[config.mk]
export PLATFORM = asap7
export DESIGN_NAME = serial_addsub8
export DESIGN_NICKNAME = d
export VERILOG_FILES = /design/src/rtl/serial_addsub8_pkg.sv /design/src/rtl/serial_addsub8_slice.sv /design/src/rtl/serial_addsub8.sv
export SDC_FILE = /design/constraint.sdc
export NUM_CORES = 1
export LEC_CHECK = 0
export ABC_AREA = 0
export BUFFER_PORTS_ARGS = -buffer_cell BUFx4_ASAP7_75t_R
export CAP_MARGIN = 20
export CORE_ASPECT_RATIO = 1.1
export CORE_MARGIN = 2
export CORE_UTILIZATION = 40
export CORNER = TC
export DETAILED_ROUTE_END_ITERATION = 12
export GPL_ROUTABILITY_DRIVEN = 0
export HOLD_SLACK_MARGIN = 10.0
export PLACE_DENSITY_LB_ADDON = 0.1
export REMOVE_ABC_BUFFERS = 1
export SYNTH_ARGS = -nofsm -noshare
export SYNTH_HDL_FRONTEND = slang
export SYNTH_HIERARCHICAL = 1
export SYNTH_MINIMUM_KEEP_SIZE = 0
export SYNTH_SLANG_ARGS = --single-unit
[constraint.sdc]
# times in ps, capacitances in fF
create_clock -name CLK -period 240 [get_ports CLK]
set_clock_uncertainty 10 [all_clocks]
set_input_delay 24 -clock CLK [delete_from_list [all_inputs] [get_ports CLK]]
set_output_delay 24 -clock CLK [all_outputs]
set_load 1 [all_outputs]
[src/rtl/serial_addsub8_pkg.sv]
// Shared definitions for the digit-serial add/sub datapath.
package serial_addsub8_pkg;

  // Width of one processed digit; the slice is always 2 bits wide.
  localparam int DIGIT_W = 2;

  typedef enum logic [1:0] {
    ST_IDLE = 2'd0,
    ST_RUN  = 2'd1,
    ST_DONE = 2'd2
  } state_t;

endpackage

[src/rtl/serial_addsub8_slice.sv]
// 2-bit add/sub cell: SUM = A + (B ^ {S,S}) + CIN, with internal carries exposed.
module addsub2_slice (
  input  logic [1:0] A,
  input  logic [1:0] B,
  input  logic       S,
  input  logic       CIN,
  output logic [1:0] SUM,
  output logic       C1,
  output logic       C2
);

  logic [1:0] bx;

  // Ripple the two bits; C1 is kept visible so the caller can form signed overflow.
  always_comb begin
    bx     = B ^ {S, S};
    SUM    = 2'b00;
    C1     = 1'b0;
    C2     = 1'b0;
    {C1, SUM[0]} = {1'b0, A[0]} + {1'b0, bx[0]} + {1'b0, CIN};
    {C2, SUM[1]} = {1'b0, A[1]} + {1'b0, bx[1]} + {1'b0, C1};
  end

endmodule

[src/rtl/serial_addsub8.sv]
// Digit-serial two's-complement adder/subtractor built around one addsub2_slice.
//
//   state   | meaning
//   --------+-----------------------------------------------------------
//   ST_IDLE | waiting for START; operands latched on acceptance
//   ST_RUN  | one digit per cycle through the slice, LSB digit first
//   ST_DONE | one-cycle completion pulse, results already registered
module serial_addsub8
  import serial_addsub8_pkg::*;
#(
  parameter int WIDTH = 8
) (
  input  logic             CLK,
  input  logic             RST,
  input  logic             START,
  input  logic [WIDTH-1:0] A,
  input  logic [WIDTH-1:0] B,
  input  logic             S,
  output logic             BUSY,
  output logic             DONE,
  output logic [WIDTH-1:0] Y,
  output logic             COUT,
  output logic             OVF
);

  localparam int NDIG  = WIDTH / DIGIT_W;
  // A single-digit configuration still needs a 1-bit counter to stay legal.
  localparam int CNT_W = (NDIG > 1) ? $clog2(NDIG) : 1;
  localparam logic [CNT_W-1:0] LAST = CNT_W'(NDIG - 1);

  state_t             state, state_nxt;
  logic [CNT_W-1:0]   cnt;
  logic [WIDTH-1:0]   a_sh, b_sh, res;
  logic               sub, carry;
  logic [1:0]         sum;
  logic               c1, c2;
  logic               last_digit;
  logic [WIDTH+1:0]   res_cat;
  logic [WIDTH-1:0]   res_nxt;

  addsub2_slice u_slice (
    .A   (a_sh[1:0]),
    .B   (b_sh[1:0]),
    .S   (sub),
    .CIN (carry),
    .SUM (sum),
    .C1  (c1),
    .C2  (c2)
  );

  // New digit enters at the top; after NDIG shifts digit 0 sits at the bottom.
  always_comb begin
    res_cat    = {sum, res};
    res_nxt    = res_cat[WIDTH+1:2];
    last_digit = (state == ST_RUN) && (cnt == LAST);
  end

  // State register.
  always_ff @(posedge CLK) begin
    if (RST) state <= ST_IDLE;
    else     state <= state_nxt;
  end

  // Next-state logic; DONE always falls back to IDLE without looking at START.
  always_comb begin
    state_nxt = state;
    case (state)
      ST_IDLE: if (START)      state_nxt = ST_RUN;
      ST_RUN:  if (last_digit) state_nxt = ST_DONE;
      ST_DONE:                 state_nxt = ST_IDLE;
      default:                 state_nxt = ST_IDLE;
    endcase
  end

  // Operand shifting, digit counting, carry chaining and result capture.
  always_ff @(posedge CLK) begin
    if (RST) begin
      cnt   <= '0;
      a_sh  <= '0;
      b_sh  <= '0;
      sub   <= 1'b0;
      carry <= 1'b0;
      res   <= '0;
      Y     <= '0;
      COUT  <= 1'b0;
      OVF   <= 1'b0;
    end else begin
      case (state)
        ST_IDLE: begin
          cnt <= '0;
          if (START) begin
            a_sh  <= A;
            b_sh  <= B;
            sub   <= S;
            // Subtract needs the +1 of two's complement; it rides in as carry-in.
            carry <= S;
          end
        end
        ST_RUN: begin
          a_sh  <= a_sh >> DIGIT_W;
          b_sh  <= b_sh >> DIGIT_W;
          res   <= res_nxt;
          carry <= c2;
          if (last_digit) begin
            cnt  <= '0;
            Y    <= res_nxt;
            COUT <= c2;
            OVF  <= c1 ^ c2;
          end else begin
            cnt <= cnt + CNT_W'(1);
          end
        end
        default: cnt <= '0;
      endcase
    end
  end

  // Both flags decode the registered state only, so no input reaches an output combinationally.
  always_comb begin
    BUSY = (state == ST_RUN);
    DONE = (state == ST_DONE);
  end

endmodule

==> results of run 1 <==
## metal layers
layer / wire length, um / vias to the layer above
M1: - / 751
M2: 183 / 949
M3: 241 / 62
M4: 26 / 18
M5: 16 / 0
M6: 0 / 0
M7: 0 / -
## worst max-delay path, delay by kind of cell, from the launching register on
family	cells	cell delay, ps
AO/OA/AOI/OAI	1	14
buffers and inverters	3	58
adder cells (fa/ha/maj)	2	40
flip-flops	1	59
XOR/XNOR	2	65
## logic make-up after synthesis
kind of cell / Yosys count / synth area share, %
buffers and inverters: 42 / 9.484
adder cells (fa/ha/maj): 2 / 1.660
flip-flops: 38 / 45.05
AND/OR/NAND/NOR: 35 / 12.74
AO/OA/AOI/OAI: 51 / 28.33
XOR/XNOR: 4 / 2.727
## final timing paths
path              to  slack [ps]
max              OVF         -21
min          b_sh[7]          14
max reg2reg      OVF         -21
min reg2reg     Y[3]          41
## cell usage in the layout, fill, tap and decap left out
master / count
AO21x1: 2
OAI22x1: 7
FAx1: 2
BUFx2: 40
BUFx24: 2
BUFx4: 30
XNOR2x2: 2
AND2x2: 6
OR3x2: 1
BUFx6f: 4
BUFx3: 22
OA21x2: 13
INVx1: 30
AOI221x1: 12
DFFHQNx1: 38
AO22x1: 4
AND3x1: 3
OR4x1: 1
XOR2x1: 2
NAND2x1: 18
OAI21x1: 1
AO21x2: 3
NOR2x1: 3
OA211x2: 8
BUFx12f: 1
AO32x1: 1
INVx5: 1
INVx3: 2
OR3x1: 2
INVx2: 1
NAND2x2: 1
## timing repair
action                                  4_1_cts  5_1_grt
gates resized for setup                       4        4
pin swaps                                     6        1
endpoints found under the setup margin        9       14
hold buffers                                 37        4
setup buffers                                 5        5
endpoints found under the hold margin        19        4
## power by group
part	switching, uW	internal, uW
registers	7.32	198
logic	37.5	48.9
clock network	67.5	105
## through the flow
step                total power [uW]  cell area, um2  TNS, ps  utilization [%]
floorplan                      259.8           23.79   -129.7                -
global placement               282.0           29.96   -47.68            51.72
detailed placement             282.8           29.96   -62.84            51.72
CTS                            463.8           34.48   -67.97            59.53
global route                   478.2           35.21   -152.7            60.79
finish                         464.8           35.21   -78.14            60.79
## area by class of cell
type                            count  area share [%]
Clock buffer                        7           3.520
Clock inverter                      1          0.2070
Sequential cell                    38           31.47
Tap cell                           58           4.803
Multi-Input combinational cell     92           31.80
Inverter                           33           4.389
Timing Repair Buffer               92           23.81
## state kept, by name (all words and copies together), names as in the netlist
name   cells
Y          8
carry      1
COUT       1
OVF        1
a_sh       8
b_sh       8
state      2
cnt        2
res        6
sub        1
==> impl_results.md, run 1 <==
- CTS Buf Count: 5
- Register area: ~11 um2
- Crit path largest cell delay: 59 ps
- Max-cap violation count: 0
- Slew Limit Fails: 0
- Die width: roughly 11 um
- Synth top area share: 45.05%
- Critical Path Source Type: flip-flop
- HP Start: B[7]
- H-tree depth: 2
- Core area: 57.93 um2
- Max transition margin: 76.12%
- Number of cells on the worst reg-to-reg path: 8
- WS Path Type: flip-flop to flip-flop
- Worst-skew pair later-pin latency: 55 ps
- Via/cell ratio: roughly 5.5
- # port buffers: 31
- Clock transition at path regs: 37 ps
- Final ANT Viol Nets: 0
- Post-Synthesis Cells: 172
- Min-Delay Path Depth: 4
- Initial Util: 42.46%
- Slew @ Worst Pin: approximately 76 ps
- Crit end category: flip-flop
- Vias in the first global route: 1829
- Reg2reg start: b_sh[0]
- Part of the cycle the worst path needs: 108.6%
- Fmax: 3836 MHz
- Setup violators final: 10
- Failing checks: setup timing
- Pwr Density: 13200 nW/um2
- Crit Path Max Fanout: 3
- Cell taking the most area after synthesis: DFFHQNx1
- P_leak: 0.03182 uW
- Global-route wire length before repair: 807 um
- CP arrival: 290 ps
- Via Count: 1780
- N_diodes: 0
- M4 usage: 1.846%
- Synthesis-stage register bit count: 38
- Boundary Pins: 32
- CTS max path bufs: 2
- GR Overflow Total: 0
- Most used DFF post-synth: DFFHQNx1
- # clock sinks: 38
- Minimum clock period: 260.7 ps
- Hold WS: 14.45 ps
- Worst Setup SP: b_sh[0]
- Overall Global Routing Usage: under 10%
- Highest-delay cell along the critical path: DFFHQNx1
- Multi-input logic area: ~11 um2
- Final WS setup: -20.71 ps
- RSZ-0062 raised after global routing: yes
- Top cell by count, worst path: INVx1
- Fraction of layout instances using a drive strength above 1: 52.09%
- Status: finished with violations
- Placed cells: ~270
- Initial drt markers: 16
- YS warnings: 33
- Post-synthesis sequential area ratio: between 40% and 50%
- DRC viols: 0
- Syn Std Cell Area: ~25 um2
- Layout area overhead: 43.16%
- Fill cells: ~310
- Routed WL per cell: 1.458 um
- GRT Max-Usage Layer: M3
- Final hold violations: 0
- Syn_area_per_cell: approximately 0.14 um2
- Die H: 12.22 um
- Setup WS pre-CTS: -22.85 ps
- Min-Delay Path Class: primary input to flip-flop
- Distinct cells, synth: 27
- Largest net degree at the start of global routing: 17
- Ys async rst share: 0%
- M3 usage: 9.181%
- Die Area: 140.3 um2
- Final wirelength: 468 um
- CP required: 269 ps
- CP cell instances: INVx1 > XOR2x1 > FAx1 > INVx1 > FAx1 > INVx1 > XNOR2x2 > OAI22x1
- Most frequent cell after synthesis: DFFHQNx1
- FP Rows: 29
- M2 usage: 8.385%
- Nets@finish: 284
- Detail Placement HPWL: ~340 um
- CTS tree: done
- Largest cells by area after synthesis: DFFHQNx1 (45%), AOI221x1 (10%), NAND2x1 (6.4%)
- Synth cell count leaders: DFFHQNx1 (38), INVx1 (30), NAND2x1 (18)
- Drt first pass iters: 2
- Non-Filler Instances: approximately 320
- Maximum VDD drop: 0.004770 V
- Clock Tree Root: BUFx2
No activity file was read; power rests on OpenSTA's default activity.
==> run 2: changes to the inputs <==
- MAX_ROUTING_LAYER: unset -> M5
==> run 2 against run 1 <==
Wire length fell by 0.21%. Largest cell class unchanged. The flow still finishes with violations (setup timing). Flip-flop and latch count did not move. Largest power group unchanged. Critical path depth did not move. Register-to-register slack barely moved. Design area did not move. Sequential power barely moved. Clock power barely moved.
==> impl_results.md, run 2 (synthesis results as in run 1) <==
- Min-Delay Path Depth: 4 (unchanged)
- CTS max path bufs: 2 (unchanged)
- Status: finished with violations (unchanged)
- Drt first pass iters: 2 (unchanged)
- Switching share of power: 24.21% (was 24.17%)
- Setup WS pre-CTS: -22.89 ps (was -22.85 ps)
- N_diodes: 0 (unchanged)
- WL M2: 181 um (was 183 um)
- Core area: 57.93 um2 (unchanged)
- Clock Tree Root: BUFx2 (unchanged)
- Layout area overhead: 43.16% (unchanged)
- Fraction of layout instances using a drive strength above 1: 52.09% (unchanged)
- Global-route wire length before repair: 798 um (was 807 um)
- Critical Path Source Type: flip-flop (unchanged)
- Clock share of power: 37.2% (about the same)
- R2R setup slack: -21 ps (about the same)
- Vias in the first global route: 1856 (was 1829)
- Crit Path Max Fanout: 3 (unchanged)
- Number of cells on the worst reg-to-reg path: 8 (unchanged)
- Internal cell power: 352.4 uW (about the same)
- Post-DP Area: 29.96 um2 (unchanged)
- RSZ-0062 raised after global routing: yes (unchanged)
- Multi-input logic area: 11.20 um2 (unchanged)
- Sequential power share: 44.2% (about the same)
- Final hold violations: 0 (unchanged)
- Die width: 11.48 um (unchanged)
- Initial Util: 42.46% (unchanged)
- Min-Delay Path Class: primary input to flip-flop (unchanged)
- Pwr Density: 13210 nW/um2 (was 13200 nW/um2)
- Worst-skew pair later-pin latency: 55 ps (about the same)
- CTS Buf Count: 5 (unchanged)
- # port buffers: 31 (unchanged)
- Crit end category: flip-flop (unchanged)
- Final wirelength: 467 um (was 468 um)
- Minimum clock period: 261.2 ps (was 260.7 ps)
- Largest net degree at the start of global routing: 17 (unchanged)
- Fmax: 3829 MHz (was 3836 MHz)
- WS Path Type: flip-flop to flip-flop (unchanged)
- Largest registers: Y (8), a_sh (8), b_sh (8) (unchanged)
- Setup violators final: 10 (unchanged)
- Boundary Pins: 32 (unchanged)
- Final WS setup: -21.19 ps (was -20.71 ps)
- Part of the cycle the worst path needs: 108.8% (was 108.6%)
- GR Overflow Total: 0 (unchanged)
- P_sw: 112.6 uW (was 112.3 uW)
- Failing checks: setup timing (unchanged)
- P_leak: 0.03182 uW (unchanged)
- Via Count: 1747 (was 1780)
- CTS tree: done (unchanged)
- Most common cell after layout, fill and taps aside: BUFx2 (unchanged)
- Final ANT Viol Nets: 0 (unchanged)
- Register area: 11.08 um2 (unchanged)
- DRC viols: 0 (unchanged)
- CP arrival: 290 ps (about the same)
- Maximum VDD drop: 0.004773 V (was 0.004770 V)
- Die Area: 140.3 um2 (unchanged)
- Cell area after layout: 35.21 um2 (unchanged)
- Max-cap violation count: 0 (unchanged)
- Overall Global Routing Usage: 5.564% (was 4.276%)
- Core Util, Final: 60.79% (unchanged)
- Max transition margin: 76.17% (was 76.12%)
- H-tree depth: 2 (unchanged)
- Clock transition at path regs: 37 ps (about the same)
- M4 routed WL: 27 um (was 26 um)
- Slew @ Worst Pin: 76.27 ps (was 76.42 ps)
- CP required: 269 ps (about the same)
- Most frequent cells in the layout: BUFx2 (40), DFFHQNx1 (38), INVx1 (30), BUFx4 (30), BUFx3 (22) (unchanged)
- Fill cells: 312 (unchanged)
- Die H: 12.22 um (unchanged)
- Hold WS: 14.41 ps (was 14.45 ps)
- Slew Limit Fails: 0 (unchanged)
- Placed cells: 265 (unchanged)
- Nets@finish: 284 (unchanged)
- Logic pwr share: 18.6% (about the same)
- Detail Placement HPWL: 341.7 um (unchanged)
- Routed length on M3: 238 um (was 241 um)
- Initial drt markers: 23 (was 16)
- # clock sinks: 38 (unchanged)
- Via/cell ratio: 5.442 (was 5.545)
- Routed WL per cell: 1.455 um (was 1.458 um)
- FP Rows: 29 (unchanged)
- Non-Filler Instances: 321 (unchanged)
-- run 2: path summary, 6_finish.rpt --
path              startpoint      end
hold / removal          B[7]  b_sh[7]
setup reg to reg     b_sh[0]      OVF
setup / recovery     b_sh[0]      OVF
hold reg to reg       res[5]     Y[3]
-- run 2: through the flow --
step,setup TNS [ps],power [uW]
2_1_floorplan,-129.7,259.8
3_3_place_gp,-47.93,282.0
3_5_place_dp,-62.99,282.8
4_1_cts,-68.20,463.8
5_1_grt,-153.5,478.2
6_report,-76.97,465.1
-- run 2: layer usage --
metal,GRT usage [%],vias to the layer above,share of wire (%)
M5,1.400,0,4.1
M1,-,751,-
M2,8.360,923,39
M6,-,0,0
M7,-,-,0
M4,1.790,18,5.8
M3,9.116,55,51
-- run 2: timing repair --
item	4_1_cts	5_1_grt
hold buffers	37	4
setup endpoints to repair	9	14
cloned	0	0
resized for setup	4	4
setup buffers	5	5
endpoints found under the hold margin	19	4
pin swaps	6	1
-- run 2: area by class of cell --
type,count,area share [%]
clock inverter,1,0.2070
sequential,38,31.47
tap,58,4.803
clock buffer,7,3.520
inverter,33,4.389
multi-input combinational,92,31.80
timing repair buffer,92,23.81
-- run 2: power by group through the flow --
| stage | clock, uW | combinational (uW) | sequential, uW |
|---|---|---|---|
| after floorplan | 0 | 46.6 | 213 |
| after global placement | 0 | 68.0 | 214 |
| after detailed placement | 0 | 68.6 | 214 |
| after CTS | 175 | 83.0 | 205 |
| after global routing | 181 | 91.3 | 206 |
| final | 173 | 86.5 | 205 |
-- run 2: critical path, cell delays in order (launching register included) --
cell	delay (ps)
DFFHQNx1	59
INVx1	17
XOR2x1	26
FAx1	19
INVx1	20
FAx1	21
INVx1	21
XNOR2x2	40
OAI22x1	14
==> run 3: changes to the inputs <==
- SKIP_CTS_REPAIR_TIMING: unset -> 1
==> run 3 against run 2 <==
The run still ends with setup timing unresolved. Sequential power about the same. Register-to-register slack worse by 2 ps. Critical path depth unchanged. Combinational power is 5.1% lower. Power is 0.99% lower. Critical endpoint unchanged. Largest cell class unchanged.
==> impl_results.md, run 3 (synthesis results as in run 1) <==
- Status: finished with violations (unchanged)
- Failing checks: setup timing (unchanged)
- DRC viols: 0 (unchanged)
- Drt first pass iters: 2 (unchanged)
- Most common cell after layout, fill and taps aside: BUFx2 (unchanged)
- Global-route wire length before repair: 740 um (was 798 um)
- Final hold violations: 0 (unchanged)
- Crit path largest cell delay: 60 ps (was 59 ps)
- Initial drt markers: 40 (was 23)
- Routed length on M3: 225 um (was 238 um)
- Reg2reg start: b_sh[0] (unchanged)
- Die width: 11.48 um (unchanged)
- Die Area: 140.3 um2 (unchanged)
- Boundary Pins: 32 (unchanged)
- Vias in the first global route: 1647 (was 1856)
- Via/cell ratio: 5.510 (was 5.442)
- Minimum clock period: 263.0 ps (was 261.2 ps)
- FP Rows: 29 (unchanged)
- Min-Delay Path Depth: 4 (unchanged)
- Routed WL per cell: 1.439 um (was 1.455 um)
- Slew Limit Fails: 0 (unchanged)
- P_leak: 0.03067 uW (was 0.03182 uW)
- N_diodes: 0 (unchanged)
- Layout area overhead: 40.31% (was 43.16%)
- Nets@finish: 277 (was 284)
- CP cell instances: INVx1 > XOR2x1 > FAx1 > INVx1 > FAx1 > INVx1 > XNOR2x2 > OAI22x1 (unchanged)
- Max-cap violation count: 0 (unchanged)
- Post-DP Area: 29.96 um2 (unchanged)
- Crit Path Max Fanout: 3 (unchanged)
- Core area: 57.93 um2 (unchanged)
- Cell area after layout: 34.51 um2 (was 35.21 um2)
- Maximum VDD drop: 0.004768 V (was 0.004773 V)
- CTS max path bufs: 2 (unchanged)
- Reg2reg end: OVF (unchanged)
- RSZ-0062 raised after global routing: yes (unchanged)
- R2R setup slack: -23 ps (was -21 ps)
- Highest-delay cell along the critical path: DFFHQNx1 (unchanged)
- Overall Global Routing Usage: 5.245% (was 5.564%)
- Initial Util: 42.46% (unchanged)
- Setup_tns: -156.1 ps (was -76.97 ps)
- Max transition margin: 75.44% (was 76.17%)
- Final WS setup: -23.01 ps (was -21.19 ps)
- Clock Tree Root: BUFx2 (unchanged)
- Number of cells on the worst reg-to-reg path: 8 (unchanged)
- Non-Filler Instances: 314 (was 321)
- # port buffers: 31 (unchanged)
- Worst setup endpoint: OVF (unchanged)
- Detail Placement HPWL: 341.7 um (unchanged)
- WS Path Type: flip-flop to flip-flop (unchanged)
- Largest registers: Y (8), a_sh (8), b_sh (8) (unchanged)
- Clock transition at path regs: 37 ps (about the same)
- Min-Delay Path Class: primary input to flip-flop (unchanged)
- # clock sinks: 38 (unchanged)
- M4 routed WL: 34 um (was 27 um)
- Via Count: 1730 (was 1747)
- Largest net degree at the start of global routing: 17 (unchanged)
- Die H: 12.22 um (unchanged)
- Setup WS pre-CTS: -22.89 ps (unchanged)
- Crit end category: flip-flop (unchanged)
- Final wirelength: 452 um (was 467 um)
- Fraction of layout instances using a drive strength above 1: 50.78% (was 52.09%)
- Setup violators final: 11 (was 10)
- Most frequent cells in the layout: BUFx2 (40), DFFHQNx1 (38), BUFx4 (31) (was BUFx2 (40), DFFHQNx1 (38), INVx1 (30), BUFx4 (30), BUFx3 (22))
- CP arrival: 292 ps (was 290 ps)
- Pwr Density: 13340 nW/um2 (was 13210 nW/um2)
- H-tree depth: 2 (unchanged)
- GR Overflow Total: 0 (unchanged)
- Final ANT Viol Nets: 0 (unchanged)
- CTS Buf Count: 5 (unchanged)
- Critical Path Source Type: flip-flop (unchanged)
- Placed cells: 265 (unchanged)
- CTS tree: done (unchanged)
- CP required: 269 ps (about the same)
- Slew @ Worst Pin: 78.58 ps (was 76.27 ps)
- Top cell by count, worst path: INVx1 (unchanged)
- Fmax: 3802 MHz (was 3829 MHz)
- WL M2: 170 um (was 181 um)
- Worst Setup SP: b_sh[0] (unchanged)
- Worst-skew pair later-pin latency: 55 ps (about the same)
- Part of the cycle the worst path needs: 109.6% (was 108.8%)
[run 3: cell types whose count changed in the layout (fill, tap and decap cells not counted)]
cell    previous run  this run
BUFx4             30        31
BUFx3             22        15
BUFx4f             0         1
INVx3              2         1
BUFx6f             4         2
INVx2              1         2
[run 3: how the worst min path moves through the flow]
| stage | end | slack, ps | startpoint |
|---|---|---|---|
| floorplan | a_sh[0] | 12 | RST |
| global placement | OVF | 42 | OVF |
| detailed placement | Y[3] | 42 | res[5] |
| CTS | a_sh[1] | -12 | A[1] |
| global route | b_sh[6] | 12 | B[6] |
| finish | b_sh[6] | 16 | B[6] |
[run 3: power breakdown]
group / switching, uW / internal (uW) / leakage, uW / total, uW
combinational: 36.2 / 45.9 / 0.0203 / 82.1
sequential: 7.51 / 198 / 0.00850 / 206
clock: 67.4 / 105 / 0.00185 / 173
total: 111 / 349 / 0.0307 / 460
[run 3: layer usage]
layer | vias up | track usage, % | share of wire, %
M1 | 737 | - | -
M7 | - | - | 0
M3 | 61 | 8.209 | 50
M6 | 0 | - | 0
M4 | 18 | 2.209 | 7.5
M5 | 0 | 1.458 | 4.6
M2 | 914 | 7.738 | 38
[run 3: cell type report]
| cell class | count | area [um2] |
|---|---|---|
| multi-input cells | 92 | 11.20 |
| repair buffers | 85 | 7.698 |
| fillers | 324 | 23.42 |
| inverters | 33 | 1.531 |
| clock buffers | 7 | 1.239 |
| well taps | 58 | 1.691 |
| clock inverters | 1 | 0.07290 |
| flip-flops and latches | 38 | 11.08 |
[run 3: per-stage QoR]
step / util [%] / hold WS (ps) / power [uW]
5_1_grt: 59.58 / 11.69 / 473.7
6_report: 59.58 / 15.57 / 460.5
2_1_floorplan: - / 12.11 / 259.8
3_5_place_dp: 51.72 / 42.17 / 282.8
4_1_cts: 53.99 / -11.99 / 450.0
3_3_place_gp: 51.72 / 41.92 / 282.0
[run 3: critical path: cells and delay by family, from the launching register on]
kind	cells	cell delay, ps
flops	1	60
xor+xnor	2	59
buf+inv	3	57
fa+ha+maj	2	49
compound gates	1	13
